File: config.mk
export PLATFORM = ihp-sg13g2
export DESIGN_NAME = forward_hazard_unit_flat
export DESIGN_NICKNAME = d
export VERILOG_FILES = /design/src/rtl/forward_hazard_unit_if.sv /design/src/rtl/forward_hazard_unit.sv /design/src/flat_wrapper.sv
export SDC_FILE = /design/constraint.sdc
export NUM_CORES = 1
export LEC_CHECK = 0
export BUFFER_PORTS_ARGS = -buffer_cell sg13g2_buf_4
export CORE_MARGIN = 20
export CORE_UTILIZATION = 30
export CTS_CLUSTER_DIAMETER = 100
export DETAILED_ROUTE_END_ITERATION = 6
export GPL_TIMING_DRIVEN = 0
export PLACE_DENSITY_LB_ADDON = 0.3
export SYNTH_ARGS = -nofsm -noshare
export SYNTH_HDL_FRONTEND = slang
export SYNTH_SLANG_ARGS = --single-unit
File: constraint.sdc
create_clock -name clk -period 1.7 [get_ports clk]
set_clock_uncertainty 0.05 [all_clocks]
set_input_delay 0.17 -clock clk [delete_from_list [all_inputs] [get_ports clk]]
set_output_delay 0.17 -clock clk [all_outputs]
set_load 0.05 [all_outputs]
File: src/rtl/forward_hazard_unit_if.sv
// Bundle between the ID/EX pipeline control and the forwarding/hazard unit.
// FWD_HAZARD_STATS_EN adds the stall/forward statistics counters.
interface forward_hazard_unit_if #(
    parameter int REGW = 3
);
    logic [REGW-1:0] id_sr1;
    logic [REGW-1:0] id_sr2;
    logic [REGW-1:0] id_src;
    logic            id_sr1_used;
    logic            id_sr2_used;
    logic            id_src_used;
    logic [REGW-1:0] id_dest;
    logic            id_regwrite;
    logic            id_is_load;
    logic            id_dest_is_pc;
    logic            id_link;
    logic            id_valid;
    logic            mem_stall;
    logic            br_flush;

    logic [1:0]      sr1_forward_sel;
    logic [1:0]      sr2_forward_sel;
    logic            pc_forward_sel;
    logic            dest_forward_sel;
    logic            stall_id;
    logic            bubble_ex;
`ifdef FWD_HAZARD_STATS_EN
    logic [15:0]     stall_count;
    logic [15:0]     fwd_count;
`endif

    modport master (
        output id_sr1, id_sr2, id_src, id_sr1_used, id_sr2_used, id_src_used,
               id_dest, id_regwrite, id_is_load, id_dest_is_pc, id_link, id_valid,
               mem_stall, br_flush,
        input  sr1_forward_sel, sr2_forward_sel, pc_forward_sel, dest_forward_sel,
               stall_id, bubble_ex
`ifdef FWD_HAZARD_STATS_EN
        , input stall_count, fwd_count
`endif
    );

    modport slave (
        input  id_sr1, id_sr2, id_src, id_sr1_used, id_sr2_used, id_src_used,
               id_dest, id_regwrite, id_is_load, id_dest_is_pc, id_link, id_valid,
               mem_stall, br_flush,
        output sr1_forward_sel, sr2_forward_sel, pc_forward_sel, dest_forward_sel,
               stall_id, bubble_ex
`ifdef FWD_HAZARD_STATS_EN
        , output stall_count, fwd_count
`endif
    );
endinterface

File: src/rtl/forward_hazard_unit.sv
// Forwarding-select and load-use hazard control for the EX/MEM/WB slots.
// Define FWD_HAZARD_STATS_EN to add saturating stall/forward counters.
module forward_hazard_unit #(
    parameter int REGW = 3
) (
    input  logic                   clk,
    input  logic                   reset,
    forward_hazard_unit_if.slave   hz_if
);

    typedef struct packed {
        logic            valid;
        logic [REGW-1:0] dest;
        logic            regwrite;
        logic            is_load;
        logic            dest_is_pc;
        logic            link;
    } slot_t;

    typedef struct packed {
        slot_t           slot;
        logic [REGW-1:0] sr1;
        logic [REGW-1:0] sr2;
        logic [REGW-1:0] src;
        logic            sr1_used;
        logic            sr2_used;
        logic            src_used;
    } ex_slot_t;

    typedef struct packed {
        logic            valid;
        logic [REGW-1:0] dest;
        logic            regwrite;
    } wb_slot_t;

    ex_slot_t exSlot_q, exSlot_d;
    slot_t    memSlot_q, memSlot_d;
    wb_slot_t wbSlot_q, wbSlot_d;

    logic [1:0] sr1Sel;
    logic [1:0] sr2Sel;
    logic       pcSel;
    logic       destSel;
    logic       loadUse;
    logic       storeHaz;
    logic       hazard;
    logic       stallId;
    logic       bubbleEx;

    // MEM never forwards a load: its data is not back from memory yet.
    function automatic logic memHit(input slot_t s, input logic [REGW-1:0] r);
        return s.valid && s.regwrite && !s.is_load && (s.dest == r);
    endfunction

    function automatic logic wbHit(input wb_slot_t s, input logic [REGW-1:0] r);
        return s.valid && s.regwrite && (s.dest == r);
    endfunction

    function automatic logic [1:0] srSelect(input logic used, input logic [REGW-1:0] r,
                                            input slot_t m, input wb_slot_t w);
        if (!used)
            return 2'b00;
        if (memHit(m, r))
            return m.dest_is_pc ? 2'b11 : 2'b10;
        if (wbHit(w, r))
            return 2'b01;
        return 2'b00;
    endfunction

    function automatic logic exDestHit(input ex_slot_t e, input logic used,
                                       input logic [REGW-1:0] r);
        return e.slot.valid && e.slot.regwrite && used && (e.slot.dest == r);
    endfunction

    always_comb begin
        sr1Sel  = srSelect(exSlot_q.slot.valid && exSlot_q.sr1_used, exSlot_q.sr1,
                           memSlot_q, wbSlot_q);
        sr2Sel  = srSelect(exSlot_q.slot.valid && exSlot_q.sr2_used, exSlot_q.sr2,
                           memSlot_q, wbSlot_q);
        pcSel   = memSlot_q.valid && memSlot_q.dest_is_pc && memSlot_q.link;
        destSel = exSlot_q.slot.valid && exSlot_q.src_used
                  && wbHit(wbSlot_q, exSlot_q.src) && !memHit(memSlot_q, exSlot_q.src);

        // A store source written by the EX instruction would only be reachable
        // from MEM next cycle, which the dest mux cannot select, so stall once.
        loadUse  = exSlot_q.slot.is_load
                   && (exDestHit(exSlot_q, hz_if.id_sr1_used, hz_if.id_sr1)
                    || exDestHit(exSlot_q, hz_if.id_sr2_used, hz_if.id_sr2)
                    || exDestHit(exSlot_q, hz_if.id_src_used, hz_if.id_src));
        storeHaz = exDestHit(exSlot_q, hz_if.id_src_used, hz_if.id_src);
        hazard   = !reset && hz_if.id_valid && (loadUse || storeHaz)
                   && !hz_if.mem_stall && !hz_if.br_flush;
        stallId  = !reset && (hz_if.mem_stall || hazard);
        bubbleEx = !reset && !hz_if.mem_stall && (hazard || hz_if.br_flush);
    end

    assign hz_if.sr1_forward_sel  = reset ? 2'b00 : sr1Sel;
    assign hz_if.sr2_forward_sel  = reset ? 2'b00 : sr2Sel;
    assign hz_if.pc_forward_sel   = !reset && pcSel;
    assign hz_if.dest_forward_sel = !reset && destSel;
    assign hz_if.stall_id         = stallId;
    assign hz_if.bubble_ex        = bubbleEx;

    always_comb begin
        exSlot_d  = exSlot_q;
        memSlot_d = memSlot_q;
        wbSlot_d  = wbSlot_q;
        if (!hz_if.mem_stall) begin
            wbSlot_d.valid    = memSlot_q.valid;
            wbSlot_d.dest     = memSlot_q.dest;
            wbSlot_d.regwrite = memSlot_q.regwrite;
            memSlot_d         = exSlot_q.slot;
            if (bubbleEx) begin
                exSlot_d = '0;
            end else begin
                exSlot_d.slot.valid      = hz_if.id_valid;
                exSlot_d.slot.dest       = hz_if.id_dest;
                exSlot_d.slot.regwrite   = hz_if.id_regwrite;
                exSlot_d.slot.is_load    = hz_if.id_is_load;
                exSlot_d.slot.dest_is_pc = hz_if.id_dest_is_pc;
                exSlot_d.slot.link       = hz_if.id_link;
                exSlot_d.sr1             = hz_if.id_sr1;
                exSlot_d.sr2             = hz_if.id_sr2;
                exSlot_d.src             = hz_if.id_src;
                exSlot_d.sr1_used        = hz_if.id_sr1_used;
                exSlot_d.sr2_used        = hz_if.id_sr2_used;
                exSlot_d.src_used        = hz_if.id_src_used;
            end
        end
    end

    always_ff @(posedge clk) begin
        if (reset) begin
            exSlot_q  <= '0;
            memSlot_q <= '0;
            wbSlot_q  <= '0;
        end else begin
            exSlot_q  <= exSlot_d;
            memSlot_q <= memSlot_d;
            wbSlot_q  <= wbSlot_d;
        end
    end

`ifdef FWD_HAZARD_STATS_EN
    logic [15:0] stallCount_q, stallCount_d;
    logic [15:0] fwdCount_q, fwdCount_d;

    // Only hazard stalls are counted; memory-wait cycles are excluded.
    always_comb begin
        stallCount_d = stallCount_q;
        fwdCount_d   = fwdCount_q;
        if (hazard && (stallCount_q != 16'hFFFF))
            stallCount_d = stallCount_q + 16'd1;
        if (((sr1Sel != 2'b00) || (sr2Sel != 2'b00)) && !hz_if.mem_stall
            && (fwdCount_q != 16'hFFFF))
            fwdCount_d = fwdCount_q + 16'd1;
    end

    always_ff @(posedge clk) begin
        if (reset) begin
            stallCount_q <= 16'd0;
            fwdCount_q   <= 16'd0;
        end else begin
            stallCount_q <= stallCount_d;
            fwdCount_q   <= fwdCount_d;
        end
    end

    assign hz_if.stall_count = stallCount_q;
    assign hz_if.fwd_count   = fwdCount_q;
`endif

endmodule
File: src/flat_wrapper.sv
// flat-port wrapper written by rule: the top's interface ports become plain ports
module forward_hazard_unit_flat 
#(
    parameter int REGW = 3
)
  (clk, reset, hz_if_id_sr1, hz_if_id_sr2, hz_if_id_src, hz_if_id_sr1_used, hz_if_id_sr2_used, hz_if_id_src_used, hz_if_id_dest, hz_if_id_regwrite, hz_if_id_is_load, hz_if_id_dest_is_pc, hz_if_id_link, hz_if_id_valid, hz_if_mem_stall, hz_if_br_flush, hz_if_sr1_forward_sel, hz_if_sr2_forward_sel, hz_if_pc_forward_sel, hz_if_dest_forward_sel, hz_if_stall_id, hz_if_bubble_ex);
  forward_hazard_unit_if #(.REGW(REGW)) hz_if_i ();
  input  logic clk;
  input  logic reset;
  input wire logic [$bits(hz_if_i.id_sr1)-1:0] hz_if_id_sr1;
  input wire logic [$bits(hz_if_i.id_sr2)-1:0] hz_if_id_sr2;
  input wire logic [$bits(hz_if_i.id_src)-1:0] hz_if_id_src;
  input wire logic [$bits(hz_if_i.id_sr1_used)-1:0] hz_if_id_sr1_used;
  input wire logic [$bits(hz_if_i.id_sr2_used)-1:0] hz_if_id_sr2_used;
  input wire logic [$bits(hz_if_i.id_src_used)-1:0] hz_if_id_src_used;
  input wire logic [$bits(hz_if_i.id_dest)-1:0] hz_if_id_dest;
  input wire logic [$bits(hz_if_i.id_regwrite)-1:0] hz_if_id_regwrite;
  input wire logic [$bits(hz_if_i.id_is_load)-1:0] hz_if_id_is_load;
  input wire logic [$bits(hz_if_i.id_dest_is_pc)-1:0] hz_if_id_dest_is_pc;
  input wire logic [$bits(hz_if_i.id_link)-1:0] hz_if_id_link;
  input wire logic [$bits(hz_if_i.id_valid)-1:0] hz_if_id_valid;
  input wire logic [$bits(hz_if_i.mem_stall)-1:0] hz_if_mem_stall;
  input wire logic [$bits(hz_if_i.br_flush)-1:0] hz_if_br_flush;
  output wire logic [$bits(hz_if_i.sr1_forward_sel)-1:0] hz_if_sr1_forward_sel;
  output wire logic [$bits(hz_if_i.sr2_forward_sel)-1:0] hz_if_sr2_forward_sel;
  output wire logic [$bits(hz_if_i.pc_forward_sel)-1:0] hz_if_pc_forward_sel;
  output wire logic [$bits(hz_if_i.dest_forward_sel)-1:0] hz_if_dest_forward_sel;
  output wire logic [$bits(hz_if_i.stall_id)-1:0] hz_if_stall_id;
  output wire logic [$bits(hz_if_i.bubble_ex)-1:0] hz_if_bubble_ex;
  assign hz_if_i.id_sr1 = hz_if_id_sr1;
  assign hz_if_i.id_sr2 = hz_if_id_sr2;
  assign hz_if_i.id_src = hz_if_id_src;
  assign hz_if_i.id_sr1_used = hz_if_id_sr1_used;
  assign hz_if_i.id_sr2_used = hz_if_id_sr2_used;
  assign hz_if_i.id_src_used = hz_if_id_src_used;
  assign hz_if_i.id_dest = hz_if_id_dest;
  assign hz_if_i.id_regwrite = hz_if_id_regwrite;
  assign hz_if_i.id_is_load = hz_if_id_is_load;
  assign hz_if_i.id_dest_is_pc = hz_if_id_dest_is_pc;
  assign hz_if_i.id_link = hz_if_id_link;
  assign hz_if_i.id_valid = hz_if_id_valid;
  assign hz_if_i.mem_stall = hz_if_mem_stall;
  assign hz_if_i.br_flush = hz_if_br_flush;
  assign hz_if_sr1_forward_sel = hz_if_i.sr1_forward_sel;
  assign hz_if_sr2_forward_sel = hz_if_i.sr2_forward_sel;
  assign hz_if_pc_forward_sel = hz_if_i.pc_forward_sel;
  assign hz_if_dest_forward_sel = hz_if_i.dest_forward_sel;
  assign hz_if_stall_id = hz_if_i.stall_id;
  assign hz_if_bubble_ex = hz_if_i.bubble_ex;
  forward_hazard_unit #(.REGW(REGW)) u_core (.clk(clk), .reset(reset), .hz_if(hz_if_i));
endmodule
* Word-level counts from Yosys, hierarchy flattened
Cells that the tools add are included.
Word-level totals: input port bits 24, register bits after elaboration 33, output and inout bits 8
Operators by class: equal/unequal tests 9, muxes and demuxes 26, reduce and logical (&&, ||, !) cells 43
Operators by type and width (number):
- 1-bit logical AND | 33
- 2-bit 2-to-1 mux | 14
- 3-bit equality test | 9
- 20-bit 2-to-1 mux | 1
- 1-bit 2-to-1 mux | 11
- 1-bit logical NOT | 5
- 1-bit logical OR | 5

* Longest topological paths before layout
Gate-level depths: netlist of the first run.
word-level depth 13, depth in mapped cells 6, depth with buffers taken out 4

* Worst setup path after synthesis of the first run
Ideal clock, no wire load.
path kind input to output, start in reset, end out hz_if_dest_forward_sel, stages 4, path buffers 1, slack 0.318 ns, arrival 1.162 ns, path through buf_4 -> nor2b_2 -> nand3_1 -> nor4_1
On the way: longest elaborated chain between the ends 2
Ends and longest elaborated chain:
- start, declared | line flat_wrapper.sv:9 | input logic reset;
- 1-bit logical NOT | line forward_hazard_unit.sv:100 | assign hz_if.dest_forward_sel = !reset && destSel;
- 1-bit logical AND | line forward_hazard_unit.sv:100
- end, declared | line flat_wrapper.sv:27 | output wire logic [$bits(hz_if_i.dest_forward_sel)-1:0] hz_if_dest_forward_sel;
Every way passes these cells.

* Worst setup path after layout of the first run
start reg u_core.exSlot_q[16] (netlist bit), end out hz_if_stall_id
On the way: longest elaborated chain between the ends 11, elaborated cells between the ends (all ways) 15
Ends and longest elaborated chain:
- start, declared | line forward_hazard_unit.sv:36 | ex_slot_t exSlot_q, exSlot_d;
- start signal, assigned | line forward_hazard_unit.sv:138 | exSlot_q <= exSlot_d;
- 3-bit equality test | line forward_hazard_unit.sv:72 | return e.slot.valid && e.slot.regwrite && used && (e.slot.dest == r);
- 1-bit logical AND | line forward_hazard_unit.sv:72
- 1-bit logical OR | line forward_hazard_unit.sv:88 | || exDestHit(exSlot_q, hz_if.id_sr2_used, hz_if.id_sr2)
- 1-bit logical OR | line forward_hazard_unit.sv:89 | || exDestHit(exSlot_q, hz_if.id_src_used, hz_if.id_src));
- 1-bit logical AND | line forward_hazard_unit.sv:87 | && (exDestHit(exSlot_q, hz_if.id_sr1_used, hz_if.id_sr1)
- 1-bit logical OR * | line forward_hazard_unit.sv:91 | hazard = !reset && hz_if.id_valid && (loadUse || storeHaz)
- 1-bit logical AND * | line forward_hazard_unit.sv:91
- 1-bit logical AND * (2 in a row) | line forward_hazard_unit.sv:92 | && !hz_if.mem_stall && !hz_if.br_flush;
- 1-bit logical OR * | line forward_hazard_unit.sv:93 | stallId = !reset && (hz_if.mem_stall || hazard);
- 1-bit logical AND * | line forward_hazard_unit.sv:93
- end, declared | line flat_wrapper.sv:28 | output wire logic [$bits(hz_if_i.stall_id)-1:0] hz_if_stall_id;
Every way passes the cells marked *; elsewhere a longest branch is shown, timed or not.

==> impl_metrics.tcl, run 1 <==
set metrics [dict create \
    period_needed_ns 1.59 \
    p_total_uw 1840 \
    drv_cap 0 \
    start_kind "register" \
    via_per_inst 6.10 \
    drc 0 \
    firstDrtPassIters 4 \
    row_count 30 \
    grt_pass1_wl_um 15100 \
    die_h_um 157 \
    min_path_type "in2reg" \
    critical_path_class "reg2out" \
    cp-end-kind "primary output" \
    wl_metal4_um 323 \
    rr_startpoint "u_core.exSlot_q[16]" \
    cts-hold-fix-buffers 0 \
    rr_endpoint "u_core.exSlot_q[16]" \
    slowest_delay_ns 0.23 \
    drive_above_1_share_pct 15.8 \
    p_leak_uw 0.522 \
    overflow 0 \
    crit_arrival_ns 1.37 \
    synth_warnings 1 \
    layout.nets 405 \
    grt_pass1_vias 2334 \
    cp_slowest_cell "dfrbpq_2" \
    dieArea_um2 24700 \
    routabilityCongestion 0.483 \
    ant_nets 0 \
    synth_area_per_cell_um2 14.6 \
    numCtsBuffers 9 \
    cts_htree_levels 3 \
    tapCellCount 0 \
    slew_headroom_pct 87.8 \
    syn_area_um2 4120 \
    status "finished, final reports clean" \
    wire_per_inst_um 25.3 \
    synthDistinctLibCells 29 \
    core_area_um2 13200 \
    path_cells "xnor2_1, nand4_1, buf_2, buf_2, a21o_1, a21oi_2, buf_8" \
    grtUsageTotal_pct 5.59 \
    final_common_cell "nand4_1" \
    ys_seq_area_share_pct 39.2 \
    detailed_place_hpwl_um 7690 \
    wl_metal3_um 4280 \
    cpMostUsedCell "buf_2" \
    rr_worst_depth 8 \
    power_density_nw_per_um2 355 \
    crit_buf_inv 3 \
    routed_wl_um 9780 \
    setup-violations-final 0 \
    clock_path_buffers 2 \
    hold_slack_ns 0.106 \
    peakVddDrop_mv 3.67 \
    wl_metal2_um 5180 \
    num_io_pins 32 \
    final_cell_mix "60 x nand4_1, 57 x nand2_1, 42 x buf_4" \
    hold_violations 0 \
    grt_max_degree 9 \
    finalCritPeriodShare_pct 93.7 \
    worst-r2r-setup-slack_ns 0.17 \
    path_clk_slew_ns 0.04 \
    antennaDiodeCount 0 \
    area_delta_synth_final_pct 25.4 \
    first_iter_violations 173 \
    vias 2356 \
    initial_core_util_pct 31.2 \
    antenna_found_initial 0 \
    hold_path_startpoint "hz_if_id_dest[2]" \
    clock_latency_ns 0.23 \
    cp_max_fo 8 \
    slew_violations 0 \
    rsz0062_at_grt "false" \
    drv_fanout 0 \
    numClockSinks 33 \
    worst_pin_slew_ns 0.306 \
    fmax_mhz 628 \
    syn_inst 283 \
    cts_tree "built" \
    whs_endpoint "u_core.exSlot_q[18]" \
    required_ns 1.48 \
    tns_ns 0 \
    clock-root-buffer "buf_4" \
    ys_ff_latch 33 \
    holdPathStages 3 \
    die_w_um 157 \
    path_delay_family "buffers and inverters" \
    numPortBuffers 31 \
    n_fill_cell 865 \
]
==> power by group <==
| group | total (uW) | switching [uW] | internal [uW] |
|---|---|---|---|
| sequential | 1160 | 42.3 | 1120 |
| combinational | 260 | 137 | 123 |
| clock | 412 | 205 | 206 |
==> synthesized netlist by cell type <==
cell type / n / area [um2]
nand4_1: 60 / 653
nand2_1: 57 / 414
dfrbpq_1: 33 / 1620
and2_1: 21 / 191
a21oi_1: 17 / 154
xnor2_1: 16 / 232
nand2b_1: 13 / 118
buf_1: 11 / 79.8
xor2_1: 11 / 160
buf_2: 7 / 63.5
inv_1: 5 / 27.2
nand3_1: 4 / 36.3
buf_4: 3 / 43.5
nor4_1: 3 / 32.7
and3_1: 2 / 25.4
and4_1: 2 / 29.0
buf_8: 2 / 47.2
nand3b_1: 2 / 25.4
nor2_1: 2 / 14.5
or3_1: 2 / 25.4
or4_1: 2 / 29.0
a21o_1: 1 / 12.7
a221oi_1: 1 / 14.5
a22oi_1: 1 / 10.8
nor2b_1: 1 / 9.07
nor2b_2: 1 / 12.7
nor3_2: 1 / 16.3
nor4_2: 1 / 21.8
tiehi: 1 / 7.26
==> what timing repair did <==
item                                    in CTS  in global routing
setup buffers                                0                  1
hold endpoints to repair                     0                  0
gates resized for setup                      3                  4
pin swaps                                    0                  1
endpoints found under the setup margin       1                  2
==> metrics by stage <==
step | setup slack, ns | std cells | utilization [%] | cell area, um2
6_report | 0.108 | 386 | 39.1 | 5170
5_1_grt | 0.00207 | 386 | 39.1 | 5170
2_1_floorplan | 0.318 | 315 | - | 4350
3_3_place_gp | 0.361 | 346 | 36.3 | 4800
3_5_place_dp | 0.163 | 369 | 37.6 | 4970
4_1_cts | 0.00835 | 385 | 38.9 | 5150
==> worst min-delay path, stage by stage <==
cell	delay [ns]
buf_4	0.07
nand2_1	0.04
nand4_1	0.04
==> state kept, by name (all words and copies together) (netlist names) <==
register / flops
u_core.exSlot_q: 20
u_core.memSlot_q: 8
u_core.wbSlot_q: 5
==> cell type report <==
cell class | instances | area (um2) | share of cell area, %
clock inverter | 7 | 38.1 | 0.737
sequential | 33 | 1620 | 31.4
inverter | 5 | 27.2 | 0.526
multi-input combinational | 221 | 2240 | 43.4
timing repair buffer | 55 | 637 | 12.3
buffer | 23 | 234 | 4.53
clock buffer | 9 | 131 | 2.53
tie | 33 | 240 | 4.63
==> how the worst max path moves through the flow <==
stage | start | end | slack (ns) | depth (start not counted)
6_report | u_core.exSlot_q[16] | hz_if_stall_id | 0.11 | 7
5_1_grt | u_core.memSlot_q[7] | hz_if_sr1_forward_sel[0] | 0.002 | 5
4_1_cts | u_core.exSlot_q[17] | hz_if_stall_id | 0.008 | 7
3_5_place_dp | u_core.exSlot_q[16] | u_core.exSlot_q[16] | 0.16 | 8
3_3_place_gp | u_core.exSlot_q[16] | hz_if_stall_id | 0.36 | 6
2_1_floorplan | reset | hz_if_dest_forward_sel | 0.32 | 4
==> metal layers <==
layer   global-route usage (%)  vias up  share of wire, %
Metal1                       -     1201                 -
Metal5                       0        -                 0
Metal3                    8.54       73                44
Metal4                       0        0               3.3
Metal2                    14.5     1082                53
==> kinds of logic (layout without fill, tap and decap cells) <==
kind of cell	count (synthesis)	count (layout)	share of synthesized area, %
simple gates	174	174	40.1
other cells	1	33	0.176
xor+xnor	27	27	9.51
flops	33	33	39.2
compound gates	20	20	4.66
buf+inv	28	99	6.34
(Power assumes the default switching activity.)
==> inputs of run 2 (changes only) <==
--- a/config.mk
+++ b/config.mk
@@ -6,11 +6,13 @@
 export NUM_CORES = 1
 export LEC_CHECK = 0
 export BUFFER_PORTS_ARGS = -buffer_cell sg13g2_buf_4
-export CORE_MARGIN = 20
+export CORE_MARGIN = 25
 export CORE_UTILIZATION = 30
 export CTS_CLUSTER_DIAMETER = 100
 export DETAILED_ROUTE_END_ITERATION = 6
+export GPL_ROUTABILITY_DRIVEN = 1
 export GPL_TIMING_DRIVEN = 0
+export MAX_ROUTING_LAYER = Metal4
 export PLACE_DENSITY_LB_ADDON = 0.3
 export SYNTH_ARGS = -nofsm -noshare
 export SYNTH_HDL_FRONTEND = slang
==> impl_metrics.tcl, run 2 (synthesis results as in run 1) <==
set metrics [dict create \
    antennaDiodeCount 0 \
    ant_nets 0 \
    min_path_type "in2reg" \
    routed_wl_um 9920 \
    final_cell_mix "60 x nand4_1, 57 x nand2_1, 42 x buf_4" \
    rsz0062_at_grt "false" \
    grt_max_degree 9 \
    via_per_inst 5.95 \
    fmax_mhz 639 \
    power_density_nw_per_um2 353 \
    grtUsageTotal_pct 6.84 \
    overflow 0 \
    cts-hold-fix-buffers 0 \
    cts_tree "built" \
    dieArea_um2 28000 \
    final_common_cell "nand4_1" \
    critical_path_class "reg2out" \
    top_register "u_core.exSlot_q" \
    path_clk_slew_ns 0.04 \
    row_count 30 \
    drive_above_1_share_pct 16.1 \
    numCtsBuffers 9 \
    setup-violations-final 0 \
    cp-end-kind "primary output" \
    start_kind "register" \
    layout.nets 404 \
    cp_max_fo 8 \
    first_iter_violations 129 \
    peakVddDrop_mv 3.84 \
    clock_latency_ns 0.23 \
    initial_core_util_pct 31.2 \
    cts_htree_levels 3 \
    area_delta_synth_final_pct 25.5 \
    cts_setup_buffers 0 \
    vias 2292 \
    tns_ns 0 \
    status "finished, final reports clean" \
    detailed_place_hpwl_um 7790 \
    clock-root-buffer "buf_4" \
    grt_pass1_vias 2442 \
    drv_fanout 0 \
    required_ns 1.48 \
    p_leak_uw 0.523 \
    antenna_found_initial 0 \
    numPortBuffers 31 \
    slew_violations 0 \
    worst_pin_slew_ns 0.227 \
    die_h_um 167 \
    die_w_um 167 \
    multiInputGateArea_um2 2250 \
    n_fill_cell 853 \
    core_area_um2 13200 \
    finalCritPeriodShare_pct 92.1 \
    wire_per_inst_um 25.8 \
    utilization_pct 39.1 \
    largest_register_ffs 20 \
    clock_path_buffers 2 \
    grt_pass1_wl_um 15600 \
    top_regs "u_core.exSlot_q x20, u_core.memSlot_q x8, u_core.wbSlot_q x5" \
    firstDrtPassIters 4 \
    numClockSinks 33 \
    routabilityCongestion 0.620 \
    tapCellCount 0 \
    drv_cap 0 \
    seq_area_um2 1620 \
    num_io_pins 32 \
    hold_violations 0 \
    slew_headroom_pct 91.0 \
    drc 0 \
    crit_arrival_ns 1.35 \
    period_needed_ns 1.57 \
]
-- run 2: stage by stage --
stage / hold slack [ns] / area, um2 / instances / setup WS (ns) / total power (uW)
global route: 0.0865 / 5170 / 385 / 0.0280 / 1910
floorplan: 0.223 / 4350 / 315 / 0.318 / 1320
CTS: 0.0932 / 5150 / 385 / 0.00833 / 1840
detailed placement: 0.246 / 4970 / 369 / 0.175 / 1430
global placement: 0.239 / 4800 / 346 / 0.363 / 1410
finish: 0.112 / 5170 / 385 / 0.134 / 1820
-- run 2: what timing repair did --
action	4_1_cts	5_1_grt
pin swaps	0	1
resized for setup	3	5
setup endpoints to repair	1	3
endpoints found under the hold margin	0	0
-- run 2: power by group --
group          internal [uW]  switching (uW)  total, uW
Sequential              1120            42.7       1160
Combinational            123             138        260
Clock                    206             193        399
Total                   1450             374       1820
-- run 2: layer usage --
layer	wire length, um	vias to the layer above	track usage, %
Metal1	-	1198	-
Metal3	4450	66	8.07
Metal5	0	-	-
Metal4	309	0	0
Metal2	5160	1028	12.1
-- run 2: path summary, 6_finish.rpt --
kind	startpoint	to	slack, ns	cells after the start
setup / recovery	u_core.exSlot_q[16]	hz_if_stall_id	0.13	7
setup reg to reg	u_core.exSlot_q[16]	u_core.exSlot_q[16]	0.19	8
hold / removal	hz_if_id_dest_is_pc	u_core.exSlot_q[13]	0.11	3
hold reg to reg	u_core.wbSlot_q[4]	u_core.wbSlot_q[4]	0.26	2
-- run 2: worst max-delay path: stages, from the launching register on --
cell and delay, ns:
dfrbpq_2 0.23, xnor2_1 0.11, nand4_1 0.15, buf_2 0.12, buf_2 0.13, a21o_1 0.17
a21oi_2 0.09, buf_8 0.11
-- run 2: area by class of cell --
cell class,instances,area share [%]
plain buffers,23,4.52
clock buffers,9,2.52
clock inverters,7,0.736
inverters,5,0.526
multi-input cells,221,43.5
flip-flops and latches,33,31.3
tie cells,33,4.63
repair buffers,54,12.2
